### src/rtl/stump_mem_arbiter_pkg.sv
// Shared types and helpers for the Stump memory-port arbiter.
package stump_mem_arbiter_pkg;

    // Arbiter FSM states (2-bit encoding).
    typedef enum logic [1:0] {
        ARB_IDLE = 2'b00,
        ARB_CORE = 2'b01,
        ARB_DMA  = 2'b10
    } arb_state_e;

    localparam int unsigned ARB_ADDR_W_DEF = 16;
    localparam int unsigned ARB_DATA_W_DEF = 16;

    // Number of bits needed to hold values 0..max_val (at least 1).
    function automatic int unsigned cnt_width(input int unsigned max_val);
        int unsigned w;
        w = 1;
        while ((w < 31) && ((32'd1 << w) <= max_val)) begin
            w = w + 1;
        end
        return w;
    endfunction

endpackage

### src/rtl/stump_mem_arbiter_if.sv
// Bundle of core, DMA and memory-side signals around the arbiter.
// master: requesters and memory model; slave: the arbiter itself.
interface stump_mem_arbiter_if
    import stump_mem_arbiter_pkg::*;
#(
    parameter int unsigned ADDR_W = ARB_ADDR_W_DEF,
    parameter int unsigned DATA_W = ARB_DATA_W_DEF
);
    // core side
    logic              core_req;
    logic              core_wen;
    logic [ADDR_W-1:0] core_addr;
    logic [DATA_W-1:0] core_wdata;
    logic [DATA_W-1:0] core_rdata;
    logic              core_ready;
    // DMA/debug side
    logic              dma_req;
    logic              dma_wen;
    logic [ADDR_W-1:0] dma_addr;
    logic [DATA_W-1:0] dma_wdata;
    logic [DATA_W-1:0] dma_rdata;
    logic              dma_ack;
    // memory side
    logic              mem_ren;
    logic              mem_wen;
    logic [ADDR_W-1:0] mem_addr;
    logic [DATA_W-1:0] mem_wdata;
    logic [DATA_W-1:0] mem_rdata;

    modport master (
        output core_req, core_wen, core_addr, core_wdata,
        input  core_rdata, core_ready,
        output dma_req, dma_wen, dma_addr, dma_wdata,
        input  dma_rdata, dma_ack,
        input  mem_ren, mem_wen, mem_addr, mem_wdata,
        output mem_rdata
    );

    modport slave (
        input  core_req, core_wen, core_addr, core_wdata,
        output core_rdata, core_ready,
        input  dma_req, dma_wen, dma_addr, dma_wdata,
        output dma_rdata, dma_ack,
        output mem_ren, mem_wen, mem_addr, mem_wdata,
        input  mem_rdata
    );

endinterface

### src/rtl/stump_wait_counter.sv
// Loadable down-counter with a zero flag; paces memory wait states.
module stump_wait_counter #(
    parameter int unsigned W = 1
) (
    input  logic         clk,
    input  logic         rst_n,
    input  logic         load_i,
    input  logic [W-1:0] load_val_i,
    input  logic         dec_i,
    output logic         zero_o
);

    logic [W-1:0] cnt_q;

    // Load has priority over decrement; decrement stops at zero.
    always_ff @(posedge clk or negedge rst_n) begin
        if (!rst_n) begin
            cnt_q <= '0;
        end else if (load_i) begin
            cnt_q <= load_val_i;
        end else if (dec_i && (cnt_q != '0)) begin
            cnt_q <= cnt_q - 1'b1;
        end
    end

    assign zero_o = (cnt_q == '0);

endmodule

### src/rtl/stump_mem_arbiter.sv
// Shares the Stump memory port between the core and a DMA/debug requester.
// Each access lasts WAIT_STATES+1 cycles; arbitration happens in IDLE and on
// the final cycle of an access so back-to-back grants have no bubble.
module stump_mem_arbiter
    import stump_mem_arbiter_pkg::*;
#(
    parameter int unsigned ADDR_W      = 16,
    parameter int unsigned DATA_W      = 16,
    parameter int unsigned WAIT_STATES = 1,
    parameter int unsigned CORE_STREAK = 4
) (
    input  logic          clk,
    input  logic          rst_n,
    stump_mem_arbiter_if.slave bus
);

    localparam int unsigned CNT_W    = cnt_width(WAIT_STATES);
    localparam int unsigned STREAK_W = cnt_width(CORE_STREAK);
    localparam logic [CNT_W-1:0]    WAIT_LOAD  = CNT_W'(WAIT_STATES);
    localparam logic [STREAK_W-1:0] STREAK_MAX = STREAK_W'(CORE_STREAK);

    arb_state_e          state_q;
    logic                op_q;
    logic                ren_q;
    logic                wen_q;
    logic [ADDR_W-1:0]   mem_addr_q;
    logic [DATA_W-1:0]   mem_wdata_q;
    logic [DATA_W-1:0]   dma_rdata_q;
    logic [STREAK_W-1:0] streak_q;
    logic [STREAK_W-1:0] streak_d;

    logic cnt_zero;
    logic in_acc;
    logic arb_point;
    logic grant_dma;
    logic grant_core;
    logic core_final;
    logic dma_final;
    logic cnt_load;
    logic cnt_dec;

    // Arbitration decision and final-cycle decode from registered state.
    always_comb begin
        in_acc     = (state_q != ARB_IDLE);
        arb_point  = !in_acc || cnt_zero;
        grant_dma  = bus.dma_req && (!bus.core_req || (streak_q == STREAK_MAX));
        grant_core = bus.core_req && !grant_dma;
        core_final = (state_q == ARB_CORE) && cnt_zero;
        dma_final  = (state_q == ARB_DMA) && cnt_zero;
        cnt_load   = arb_point && (grant_dma || grant_core);
        cnt_dec    = in_acc && !cnt_zero;
    end

    // Streak of consecutive core grants while DMA waits; saturating.
    always_comb begin
        streak_d = streak_q;
        if (!bus.dma_req) begin
            streak_d = '0;
        end else if (arb_point && grant_dma) begin
            streak_d = '0;
        end else if (arb_point && grant_core && (streak_q != STREAK_MAX)) begin
            streak_d = streak_q + 1'b1;
        end
    end

    stump_wait_counter #(
        .W (CNT_W)
    ) u_wait (
        .clk        (clk),
        .rst_n      (rst_n),
        .load_i     (cnt_load),
        .load_val_i (WAIT_LOAD),
        .dec_i      (cnt_dec),
        .zero_o     (cnt_zero)
    );

    // Arbiter FSM: registers winner's request and drives the memory strobes.
    always_ff @(posedge clk or negedge rst_n) begin
        if (!rst_n) begin
            state_q     <= ARB_IDLE;
            op_q        <= 1'b0;
            ren_q       <= 1'b0;
            wen_q       <= 1'b0;
            mem_addr_q  <= '0;
            mem_wdata_q <= '0;
            dma_rdata_q <= '0;
            streak_q    <= '0;
        end else begin
            streak_q <= streak_d;
            if (dma_final && !op_q) begin
                dma_rdata_q <= bus.mem_rdata;
            end
            if (arb_point) begin
                if (grant_dma) begin
                    state_q     <= ARB_DMA;
                    mem_addr_q  <= bus.dma_addr;
                    mem_wdata_q <= bus.dma_wdata;
                    op_q        <= bus.dma_wen;
                    ren_q       <= !bus.dma_wen;
                    wen_q       <= bus.dma_wen;
                end else if (grant_core) begin
                    state_q     <= ARB_CORE;
                    mem_addr_q  <= bus.core_addr;
                    mem_wdata_q <= bus.core_wdata;
                    op_q        <= bus.core_wen;
                    ren_q       <= !bus.core_wen;
                    wen_q       <= bus.core_wen;
                end else begin
                    state_q <= ARB_IDLE;
                    ren_q   <= 1'b0;
                    wen_q   <= 1'b0;
                end
            end
        end
    end

    assign bus.mem_ren    = ren_q;
    assign bus.mem_wen    = wen_q;
    assign bus.mem_addr   = mem_addr_q;
    assign bus.mem_wdata  = mem_wdata_q;
    assign bus.core_ready = core_final;
    assign bus.core_rdata = core_final ? bus.mem_rdata : '0;
    assign bus.dma_ack    = dma_final;
    assign bus.dma_rdata  = dma_rdata_q;

endmodule

### src/flat_wrapper.sv
// flat-port wrapper written by rule: the top's interface ports become plain ports
module stump_mem_arbiter_flat import stump_mem_arbiter_pkg::*;
#(
    parameter int unsigned ADDR_W      = 16,
    parameter int unsigned DATA_W      = 16,
    parameter int unsigned WAIT_STATES = 1,
    parameter int unsigned CORE_STREAK = 4
)
  (clk, rst_n, bus_core_req, bus_core_wen, bus_core_addr, bus_core_wdata, bus_core_rdata, bus_core_ready, bus_dma_req, bus_dma_wen, bus_dma_addr, bus_dma_wdata, bus_dma_rdata, bus_dma_ack, bus_mem_ren, bus_mem_wen, bus_mem_addr, bus_mem_wdata, bus_mem_rdata);
  stump_mem_arbiter_if #(.ADDR_W(ADDR_W), .DATA_W(DATA_W)) bus_i ();
  input  logic clk;
  input  logic rst_n;
  input wire logic [$bits(bus_i.core_req)-1:0] bus_core_req;
  input wire logic [$bits(bus_i.core_wen)-1:0] bus_core_wen;
  input wire logic [$bits(bus_i.core_addr)-1:0] bus_core_addr;
  input wire logic [$bits(bus_i.core_wdata)-1:0] bus_core_wdata;
  output wire logic [$bits(bus_i.core_rdata)-1:0] bus_core_rdata;
  output wire logic [$bits(bus_i.core_ready)-1:0] bus_core_ready;
  input wire logic [$bits(bus_i.dma_req)-1:0] bus_dma_req;
  input wire logic [$bits(bus_i.dma_wen)-1:0] bus_dma_wen;
  input wire logic [$bits(bus_i.dma_addr)-1:0] bus_dma_addr;
  input wire logic [$bits(bus_i.dma_wdata)-1:0] bus_dma_wdata;
  output wire logic [$bits(bus_i.dma_rdata)-1:0] bus_dma_rdata;
  output wire logic [$bits(bus_i.dma_ack)-1:0] bus_dma_ack;
  output wire logic [$bits(bus_i.mem_ren)-1:0] bus_mem_ren;
  output wire logic [$bits(bus_i.mem_wen)-1:0] bus_mem_wen;
  output wire logic [$bits(bus_i.mem_addr)-1:0] bus_mem_addr;
  output wire logic [$bits(bus_i.mem_wdata)-1:0] bus_mem_wdata;
  input wire logic [$bits(bus_i.mem_rdata)-1:0] bus_mem_rdata;
  assign bus_i.core_req = bus_core_req;
  assign bus_i.core_wen = bus_core_wen;
  assign bus_i.core_addr = bus_core_addr;
  assign bus_i.core_wdata = bus_core_wdata;
  assign bus_core_rdata = bus_i.core_rdata;
  assign bus_core_ready = bus_i.core_ready;
  assign bus_i.dma_req = bus_dma_req;
  assign bus_i.dma_wen = bus_dma_wen;
  assign bus_i.dma_addr = bus_dma_addr;
  assign bus_i.dma_wdata = bus_dma_wdata;
  assign bus_dma_rdata = bus_i.dma_rdata;
  assign bus_dma_ack = bus_i.dma_ack;
  assign bus_mem_ren = bus_i.mem_ren;
  assign bus_mem_wen = bus_i.mem_wen;
  assign bus_mem_addr = bus_i.mem_addr;
  assign bus_mem_wdata = bus_i.mem_wdata;
  assign bus_i.mem_rdata = bus_mem_rdata;
  stump_mem_arbiter #(.ADDR_W(ADDR_W), .DATA_W(DATA_W), .WAIT_STATES(WAIT_STATES), .CORE_STREAK(CORE_STREAK)) u_core (.clk(clk), .rst_n(rst_n), .bus(bus_i));
endmodule
### config.mk
export PLATFORM = ihp-sg13g2
export DESIGN_NAME = stump_mem_arbiter_flat
export DESIGN_NICKNAME = d
export VERILOG_FILES = /design/src/rtl/stump_mem_arbiter_pkg.sv /design/src/rtl/stump_mem_arbiter_if.sv /design/src/rtl/stump_wait_counter.sv /design/src/rtl/stump_mem_arbiter.sv /design/src/flat_wrapper.sv
export SDC_FILE = /design/constraint.sdc
export NUM_CORES = 1
export LEC_CHECK = 0
export CORE_MARGIN = 20
export CORE_UTILIZATION = 45
export CTS_CLUSTER_DIAMETER = 80
export CTS_CLUSTER_SIZE = 7
export DETAILED_ROUTE_END_ITERATION = 10
export DONT_BUFFER_PORTS = 1
export PLACE_DENSITY_LB_ADDON = 0.08
export SYNTH_ARGS = -nofsm -noshare
export SYNTH_HDL_FRONTEND = slang
export SYNTH_SLANG_ARGS = --single-unit
### constraint.sdc
create_clock -name clk -period 1 [get_ports clk]
set_clock_uncertainty 0.15 [all_clocks]
set_input_delay 0.2 -clock clk [delete_from_list [all_inputs] [get_ports clk]]
set_output_delay 0.2 -clock clk [all_outputs]
set_load 0.02 [all_outputs]
# Word-level counts from Yosys, hierarchy flattened
# Cells that the tools add are included.
[classes]
n_addsub = 2
n_bitwise = 1
reduce_logical = 24
muxes = 18
eq_ne = 5
[ops]
columns = ["op", "n"]
rows = [
  ["$mux 16", 5],
  ["$logic_and 1x1->1", 11],
  ["$mux 1", 9],
  ["$mux 3", 3],
  ["$logic_not 1->1", 6],
  ["$reduce_bool 2->1", 3],
  ["$add 3x1->3 const B", 1],
  ["$eq 3x3->1 const B", 1],
  ["$logic_or 1x1->1", 3],
  ["$ne 3x1->1 const B", 1],
  ["$ne 3x3->1 const B", 1],
  ["$eq 2x1->1 const B", 1],
  ["$eq 2x2->1 const B", 1],
  ["$mux 2", 1],
  ["$reduce_and 2->1", 1],
  ["$not 1->1", 1],
  ["$sub 1x1->1 const B", 1],
]
[totals]
inputBits = 86
regBits = 57

# Logic depth before layout (Yosys ltp)
# Gate-level depths: netlist of run 1.
[depth]
depth_word = 10
ltp_mapped = 6

# Modules after synthesis
# From an unflattened synthesis of run 1, not the netlist that was laid out.
[hier_totals]
hier_cells = 289
area_unflattened_um2 = 5008.3
[modules_own_cells]
columns = ["module", "area_each_um2", "cells_each", "seq_area_each_um2", "n_inst"]
rows = [
  ["stump_mem_arbiter", 4928.5, 284, 2743.4, 1],
  ["stump_wait_counter", 79.8, 5, 49.0, 1],
]

# Worst setup path after synthesis of run 1
# No wires, ideal clock.
[synth_path]
path_type = "reg-to-reg"
start = "reg u_core.state_q[1]"
end = "reg u_core.dma_rdata_q[0] (netlist: u_core.bus.dma_rdata[0])"
period_less_slack_ns = 1.274
setup_ns = 0.122
path_buffers = 2
setup_slack_ns = -0.274
arrival_time_ns = 1.002
required_ns = 0.728
stages_incl_launch_ff = 7
path_cell_list = "dfrbpq_1 > inv_1 > nor3_1 > and2_1 > buf_8 > buf_8 > mux2_1"
[synth_between]
elab_chain_len = 3
[synth_lines]
columns = ["element", "line_no", "text"]
rows = [
  ["start: declaration", "stump_mem_arbiter.sv:22", "arb_state_e state_q;"],
  ["start signal: assignment", "stump_mem_arbiter.sv:80", "state_q <= ARB_IDLE;"],
  ["start signal: assignment", "stump_mem_arbiter.sv:95", "state_q <= ARB_DMA;"],
  ["start signal: assignment", "stump_mem_arbiter.sv:102", "state_q <= ARB_CORE;"],
  ["$eq 2x2->1", "stump_mem_arbiter.sv:49", "dma_final = (state_q == ARB_DMA) && cnt_zero;"],
  ["$logic_and 1x1->1", "stump_mem_arbiter.sv:49", ""],
  ["net bus_dma_ack", "flat_wrapper.sv:24", "output wire logic [$bits(bus_i.dma_ack)-1:0] bus_dma_ack;"],
  ["$logic_and 1x1->1", "stump_mem_arbiter.sv:90", "if (dma_final && !op_q) begin"],
  ["end signal: assignment", "stump_mem_arbiter.sv:91", "dma_rdata_q <= bus.mem_rdata;"],
  ["end: declaration", "stump_mem_arbiter.sv:28", "logic [DATA_W-1:0] dma_rdata_q;"],
]
# The timed path passes the listed nets, and every way through them passes these cells.
# A chain may end at the register's enable or synchronous reset.

# Final worst setup path of run 1
[layout_path]
start = "reg u_core.state_q[1]"
end = "out bus_core_rdata[8]"
[layout_between]
elab_chain_len = 3
[layout_lines]
columns = ["element", "line_no", "text"]
rows = [
  ["$eq 2x1->1", "stump_mem_arbiter.sv:48", "core_final = (state_q == ARB_CORE) && cnt_zero;"],
  ["$logic_and 1x1->1", "stump_mem_arbiter.sv:48", ""],
  ["$mux 16", "stump_mem_arbiter.sv:122", "assign bus.core_rdata = core_final ? bus.mem_rdata : '0;"],
  ["end: declaration", "flat_wrapper.sv:17", "output wire logic [$bits(bus_i.core_rdata)-1:0] bus_core_rdata;"],
]
# No other way between the ends.

==> out/metrics.cfg, run 1 <==
[clocking]
clk_pin_slew_ns = 0.03
cts_hold_buf = 84
cts-root-buf = buf_4
cts_tree = built
cts-htree-levels = 4
cts-buffers-inserted = 17
cts_buffer_depth = 2
cts.sink_count = 57
worstSkewPairLatency_ns = 0.34

[worst_setup_path]
critPathRequiredTime_ns = 0.65
worstSetupPathType = register to output port
timing.rr.start = u_core.state_q[0]$_DFFE_PN0P_
r2r-end = u_core.bus.dma_rdata[8]$_DFFE_PN0P_
critical_path.max_fanout = 8
cp-startpoint = u_core.state_q[1]$_DFFE_PN0P_
path_buf_inv = 3
cp_slowest_cell = dfrbpq_2
cp-end-kind = output port
startpoint_type = register
path_cells = buf_2 -> nor3_2 -> buf_8 -> buf_16 -> and2_2
cpPeakStageDelay_ns = 0.19
arrival_ns = 1.11
reg2reg_setup_slack_ns = -0.21
cpLargestDelayFamily = simple AND/OR/NAND/NOR gates
reg2reg_depth = 7

[drt]
dr.pass1.iters = 4
route.detailed.drc = 0
viasPerCell = 5.833
wirelength_um = 14120
vias = 2648
ant_nets = 0
drtIter0Drc = 123
post_drt_wl_per_cell_um = 31.10

[grt]
metal2_usage_pct = 24.35
grt_use_metal4_pct = 0.2634
grt_max_degree = 58
grt-busiest-layer = Metal2
track_usage_pct = 8.868
grt_pass1_vias = 2704
metal3_usage_pct = 12.40
overflow = 0
antenna_found_initial = 0
grt_pass1_wl_um = 20160

[sta]
slew_viol_final = 0
finalSetupViolations = 75
tightest_slew_ns = 0.2099
setup_tns_ns = -15.45
post-route-min-period_ns = 1.457
fmax_ghz = 0.6864
finalWorstSetupSlack_ns = -0.4568
rsz0062_at_grt = yes
fin_crit_sh_pct = 145.7
fin_hold_ws_ns = -0.1865
fanout_violations = 1
max_slew_margin_pct = 91.63
hold_viol = 57

[die]
io_pins = 154
tapCellCount = 0
dieArea_um2 = 21010
row_count = 27
initial_core_util_pct = 46.42
core_area_um2 = 10680
dieHeight_um = 145.0
dieWidth_um = 145.0

[place]
gp_congestion = 0.5778
place_ws_ns = -0.1236
portBuffers = 0
hpwl_um = 9202

[synthesis]
syn_avg_cell_area_um2 = 17.70
ys_ff_latch = 57
synth_top_area_share_pct = 56.35
syn_area_um2 = 4957
ys_seq_area_share_pct = 56.35
yosysUniqueCellTypes = 21
yosysWarnings = 1
synth.net_count = 366
synth_top_cell_by_area = dfrbpq_1
synth_area_leaders = dfrbpq_1 (56%), a22oi_1 (7.4%), a21oi_1 (6.6%), mux2_1 (6.2%), nand2_1 (5.3%)
synthCells = 280

[layout]
diodes = 0
mostFrequentLayoutCells = dlygate4sd3_1 (84), dfrbpq_1 (53), inv_1 (43), buf_8 (39), a21oi_2 (35)
fin_nets = 527
area_growth_pct = 65.85
drive_above_1_share_pct = 28.41
layout_commonest_cell = dlygate4sd3_1

[outcome]
status = finished, violations left
violations = negative hold slack, max-fanout violations, negative setup slack

[job]
cap_violations = 0

[power]
ir_worst_vdd_uv = 14150
power.density_nw_per_um2 = 1379
p_leak_nw = 257.5

[hold_path]
hp-class = primary input to async pin

-- cell families after synthesis --
group,share of synthesized area (%)
AO/OA/AOI/OAI,16.71
buffers and inverters,9.409
flip-flops,56.35
multiplexers,6.224
AND/OR/NAND/NOR,11.31
-- Yosys cell counts, drive strengths merged --
cell,n
mux2,17
inv,38
dfrbpq,57
a21o,2
nor3,2
nor2b,8
nor2,1
buf,18
a21oi,37
a22oi,34
a221oi,2
nand3,2
and2,19
o21ai,7
nand2,36
-- final cells by class --
type                            count  area (um^2)
Multi-Input combinational cell    167         1929
Timing Repair Buffer              160         2794
Clock buffer                       25        450.0
Sequential cell                    57         2800
Fill cell                         399         2459
Clock inverter                      7        38.10
Inverter                           38        210.5
-- per-stage QoR --
| step | instance area [um^2] | power, mW | util, % | instances |
|---|---|---|---|---|
| CTS | 7824 | 10.56 | 73.26 | 449 |
| finish | 8221 | 11.33 | 76.98 | 454 |
| detailed placement | 5655 | 7.885 | 52.96 | 321 |
| global route | 8221 | 11.79 | 76.98 | 454 |
| global placement | 5655 | 7.840 | 52.96 | 321 |
| floorplan | 5383 | 7.218 | - | 280 |
-- sequential cells by signal, indices dropped and copies added (netlist names) --
name                  cells
u_core.bus.dma_rdata     16
u_core.bus.mem_wen        1
u_core.u_wait.cnt_q       1
u_core.streak_q           3
u_core.state_q            2
u_core.bus.mem_addr      16
u_core.op_q               1
u_core.bus.mem_ren        1
u_core.bus.mem_wdata     16
-- power by group --
part	internal [mW]	total, mW	switching, mW
clock	1.32	2.06	0.746
combinational	2.26	3.69	1.43
sequential	4.54	5.58	1.04
total	8.12	11.3	3.22
-- repair_timing --
item | 4_1_cts | 5_1_grt
cloned | 0 | 0
gates resized for setup | 38 | 32
setup endpoints to repair | 73 | 75
setup buffers | 14 | 8
hold endpoints to repair | 112 | 57
pin swaps | 17 | 25
-- routing by layer --
layer / wire length, um / vias up / share of wire [%]
Metal5: 0 / - / 0
Metal1: - / 1326 / -
Metal2: 8197 / 1270 / 58
Metal3: 5517 / 52 / 39
Metal4: 406 / 0 / 2.9
-- how the worst max path moves through the flow --
stage / cells after the start / end / slack (ns)
6_report: 5 / bus_core_rdata[8] / -0.46
5_1_grt: 6 / bus_core_rdata[8] / -0.51
4_1_cts: 6 / bus_core_rdata[8] / -0.41
3_5_place_dp: 6 / u_core.state_q[0]$_DFFE_PN0P_ / -0.12
3_3_place_gp: 5 / u_core.bus.dma_rdata[1]$_DFFE_PN0P_ / -0.11
2_1_floorplan: 6 / u_core.bus.dma_rdata[0]$_DFFE_PN0P_ / -0.12
No activity file was read; power rests on OpenSTA's default activity.
==> run 2, diff against run 1 <==
--- a/config.mk
+++ b/config.mk
@@ -14,4 +14,5 @@
 export PLACE_DENSITY_LB_ADDON = 0.08
 export SYNTH_ARGS = -nofsm -noshare
 export SYNTH_HDL_FRONTEND = slang
+export SYNTH_HIERARCHICAL = 1
 export SYNTH_SLANG_ARGS = --single-unit
==> run 2 against run 1 <==
Effect of this change:
- the flow still finishes with violations (negative hold slack, max-fanout violations, negative setup slack)
- power is 21% lower
- routed wire length rose by 5.9%
- via count increased by 2.8%
- global-route usage is 0.55 points higher
- cell count rose by 1.1%
- flip-flop and latch count unchanged
- critical path depth is 1 lower
- synthesized cell count is 3.2% higher
- sequential power fell by 12%
- first-iteration DRC count grew 65%
- highest routed layer unchanged
==> out/metrics.cfg, run 2 <==
[die]
io_pins = 154  ; unchanged
dieWidth_um = 145.5  ; +0.38%
tapCellCount = 0  ; unchanged
row_count = 27  ; unchanged
core_area_um2 = 10730  ; +0.46%
dieArea_um2 = 21170  ; +0.77%
initial_core_util_pct = 46.69  ; +0.28 points
dieHeight_um = 145.5  ; +0.38%

[sta]
hold_viol = 57  ; unchanged
finalWorstSetupSlack_ns = -0.3367  ; +0.1201 ns
slew_viol_final = 0  ; unchanged
rsz0062_at_grt = yes
fin_crit_sh_pct = 133.7  ; -12 points
post-route-min-period_ns = 1.337  ; -0.1201 ns
finalSetupViolations = 73  ; -2.7%
tightest_slew_ns = 0.1926  ; -0.01729 ns
max_slew_margin_pct = 92.32  ; +0.69 points
fin_hold_ws_ns = -0.1754  ; +0.01110 ns
fanout_violations = 1  ; unchanged
fmax_ghz = 0.7481  ; +9.0%

[drt]
wl_metal2_um = 8540  ; +4.2%
ant_nets = 0  ; unchanged
route.detailed.drc = 0  ; unchanged
wirelength_um = 14950  ; +5.9%
viasPerCell = 5.932  ; +1.7%
vias = 2723  ; +2.8%
dr_wl_metal3_um = 5968  ; +8.2%
dr.pass1.iters = 4  ; unchanged
drtIter0Drc = 203  ; +65%
top_layer = Metal4
routed-wl-metal4_um = 441  ; +8.6%
post_drt_wl_per_cell_um = 32.57  ; +4.7%

[clocking]
cts_buffer_depth = 2  ; unchanged
worstSkewPairLatency_ns = 0.32  ; -0.02 ns
clk_pin_slew_ns = 0.03  ; about the same
cts-buffers-inserted = 17  ; unchanged
cts_tree = built
cts-root-buf = buf_4
cts.sink_count = 57  ; unchanged
cts_hold_buf = 84  ; unchanged
cts-htree-levels = 4  ; unchanged

[power]
power.density_nw_per_um2 = 1108  ; -20%
power_switching_mw = 2.326  ; -28%
p_leak_nw = 262.0  ; +1.7%
p_sw_share_pct = 26.00  ; -2.4 points
ir_worst_vdd_uv = 10910  ; -23%
p_int_mw = 6.620  ; -18%
p_seq_share_pct = 54.9  ; +5.7 points
power_frac_comb_pct = 22.4  ; -10 points
pwr-share-clk_pct = 22.7  ; +4.5 points
power.total_mw = 8.946  ; -21%

[layout]
area_growth_pct = 61.14
drive_above_1_share_pct = 25.05  ; -3.4 points
final_util_pct = 75.24  ; -1.7 points
fin_nets = 532  ; +0.95%
layout_commonest_cell = dlygate4sd3_1
stdcell_area_um2 = 8072  ; -1.8%
mostFrequentLayoutCells = dlygate4sd3_1 (84), dfrbpq_1 (53), buf_8 (48), inv_1 (42), buf_1 (37)
diodes = 0  ; unchanged

[grt]
overflow = 0  ; unchanged
grt_pass1_vias = 2743  ; +1.4%
track_usage_pct = 9.413  ; +0.55 points
grt_pass1_wl_um = 21690  ; +7.6%
antenna_found_initial = 0  ; unchanged
grt_max_degree = 58  ; unchanged

[synthesis]
synth.net_count = 375  ; +2.5%
synthCells = 289  ; +3.2%
synth_most_common_cell = dfrbpq_1
yosysUniqueCellTypes = 28  ; +33%
synth_area_leaders = dfrbpq_1 (56%), a22oi_1 (6.9%), a21oi_1 (6.9%), mux2_1 (6.2%), nand2_1 (5.4%)
synth_top_area_share_pct = 55.75  ; -0.59 points
syn_area_um2 = 5010  ; +1.1%
synth_ff_type = dfrbpq_1
yosysWarnings = 5  ; +4
ys_seq_area_share_pct = 55.75  ; -0.59 points
synth_top_cell_by_area = dfrbpq_1
syn_avg_cell_area_um2 = 17.33  ; -2.1%
synthTopCellsByCount = dfrbpq_1 (57), a21oi_1 (38), inv_1 (38)
ys_ff_latch = 57  ; unchanged

[worst_setup_path]
critical_path.max_fanout = 8  ; unchanged
arrival_ns = 0.99  ; -0.12 ns
critPathRequiredTime_ns = 0.65  ; about the same
startpoint_type = register
cp-end-kind = output port
worstSetupPathType = register to output port

[place]
gp_congestion = 0.5662  ; -2.0%
portBuffers = 0  ; unchanged
placed_area_um2 = 5685  ; +0.51%
hpwl_um = 9379  ; +1.9%

[outcome]
violations = negative hold slack, max-fanout violations, negative setup slack
status = finished, violations left

[hold_path]
hp-class = primary input to async pin

[job]
cap_violations = 0  ; unchanged

run 2: cell count changes in the layout (fill, tap and decap cells not counted), sizes merged, moves of 3 or more:
cell / previous run / this run
nand2b: 0 / 6
nor2: 1 / 4
buf: 101 / 97
nor2b: 8 / 4
run 2: kinds of logic after synthesis:
group / after synthesis / synth area share [%]
multiplexers: 17 / 6.159
other: 1 / 0.1449
buffers and inverters: 56 / 8.586
AO/OA/AOI/OAI: 81 / 16.24
flip-flops: 57 / 55.75
AND/OR/NAND/NOR: 77 / 13.11
run 2: final timing paths:
path	startpoint	to	slack, ns	depth (start not counted)
worst max-delay path	u_core/state_q[1]$_DFFE_PN0P_	bus_core_rdata[10]	-0.34	4
worst min-delay path	rst_n	u_core/streak_q[1]$_DFFE_PN0P_	-0.18	0
worst max register to register	u_core/state_q[1]$_DFFE_PN0P_	u_core/bus.dma_rdata[11]$_DFFE_PN0P_	-0.25	9
worst min register to register	u_core/op_q$_DFFE_PN0P_	u_core/op_q$_DFFE_PN0P_	0.16	2
max in group asynchronous	rst_n	u_core/bus.dma_rdata[9]$_DFFE_PN0P_	0.83	0
min in group clk	bus_core_req	u_core/op_q$_DFFE_PN0P_	0.09	4
run 2: timing repair:
action                     in CTS  in global routing
setup endpoints to repair      67                 75
setup buffers                  11                  8
hold endpoints to repair      112                 57
pin swaps                      33                 10
resized for setup              52                  3
run 2: layout make-up:
class | instances | area, um^2
fillers | 427 | 2656
repair buffers | 156 | 2618
tie cells | 1 | 7.258
flip-flops and latches | 57 | 2800
clock inverters | 7 | 38.10
multi-input cells | 175 | 1940
clock buffers | 25 | 450.0
inverters | 38 | 219.5
run 2: critical path: stages, from the launching register on:
cell      delay (ns)
dfrbpq_2        0.19
inv_2           0.02
and3_2          0.20
buf_8           0.11
and2_2          0.13
run 2: power groups by stage:
stage                     clock network (mW)  registers (mW)  logic [mW]
after floorplan                            0            4.74        1.01
after global placement                     0            4.92        1.26
after detailed placement                   0            4.92        1.30
after CTS                               2.05            4.91        1.90
after global routing                    2.18            4.97        2.14
final                                   2.03            4.91        2.00
run 2: routing by layer:
metal	vias up	track usage [%]
Metal5	-	0
Metal4	0	0.2825
Metal3	70	13.02
Metal2	1308	26.05
Metal1	1345	-
run 2: per-stage QoR:
stage                     worst slack (ns)  setup TNS, ns  hold WS [ns]  instances
after floorplan                    -0.1083         -1.486        0.1269        289
after global placement            -0.09868         -3.484        0.1417        325
after detailed placement           -0.1413         -5.060        0.1417        325
after CTS                          -0.3412         -14.82       -0.1587        451
after global routing               -0.3998         -20.34       -0.1826        459
final                              -0.3367         -15.78       -0.1754        459
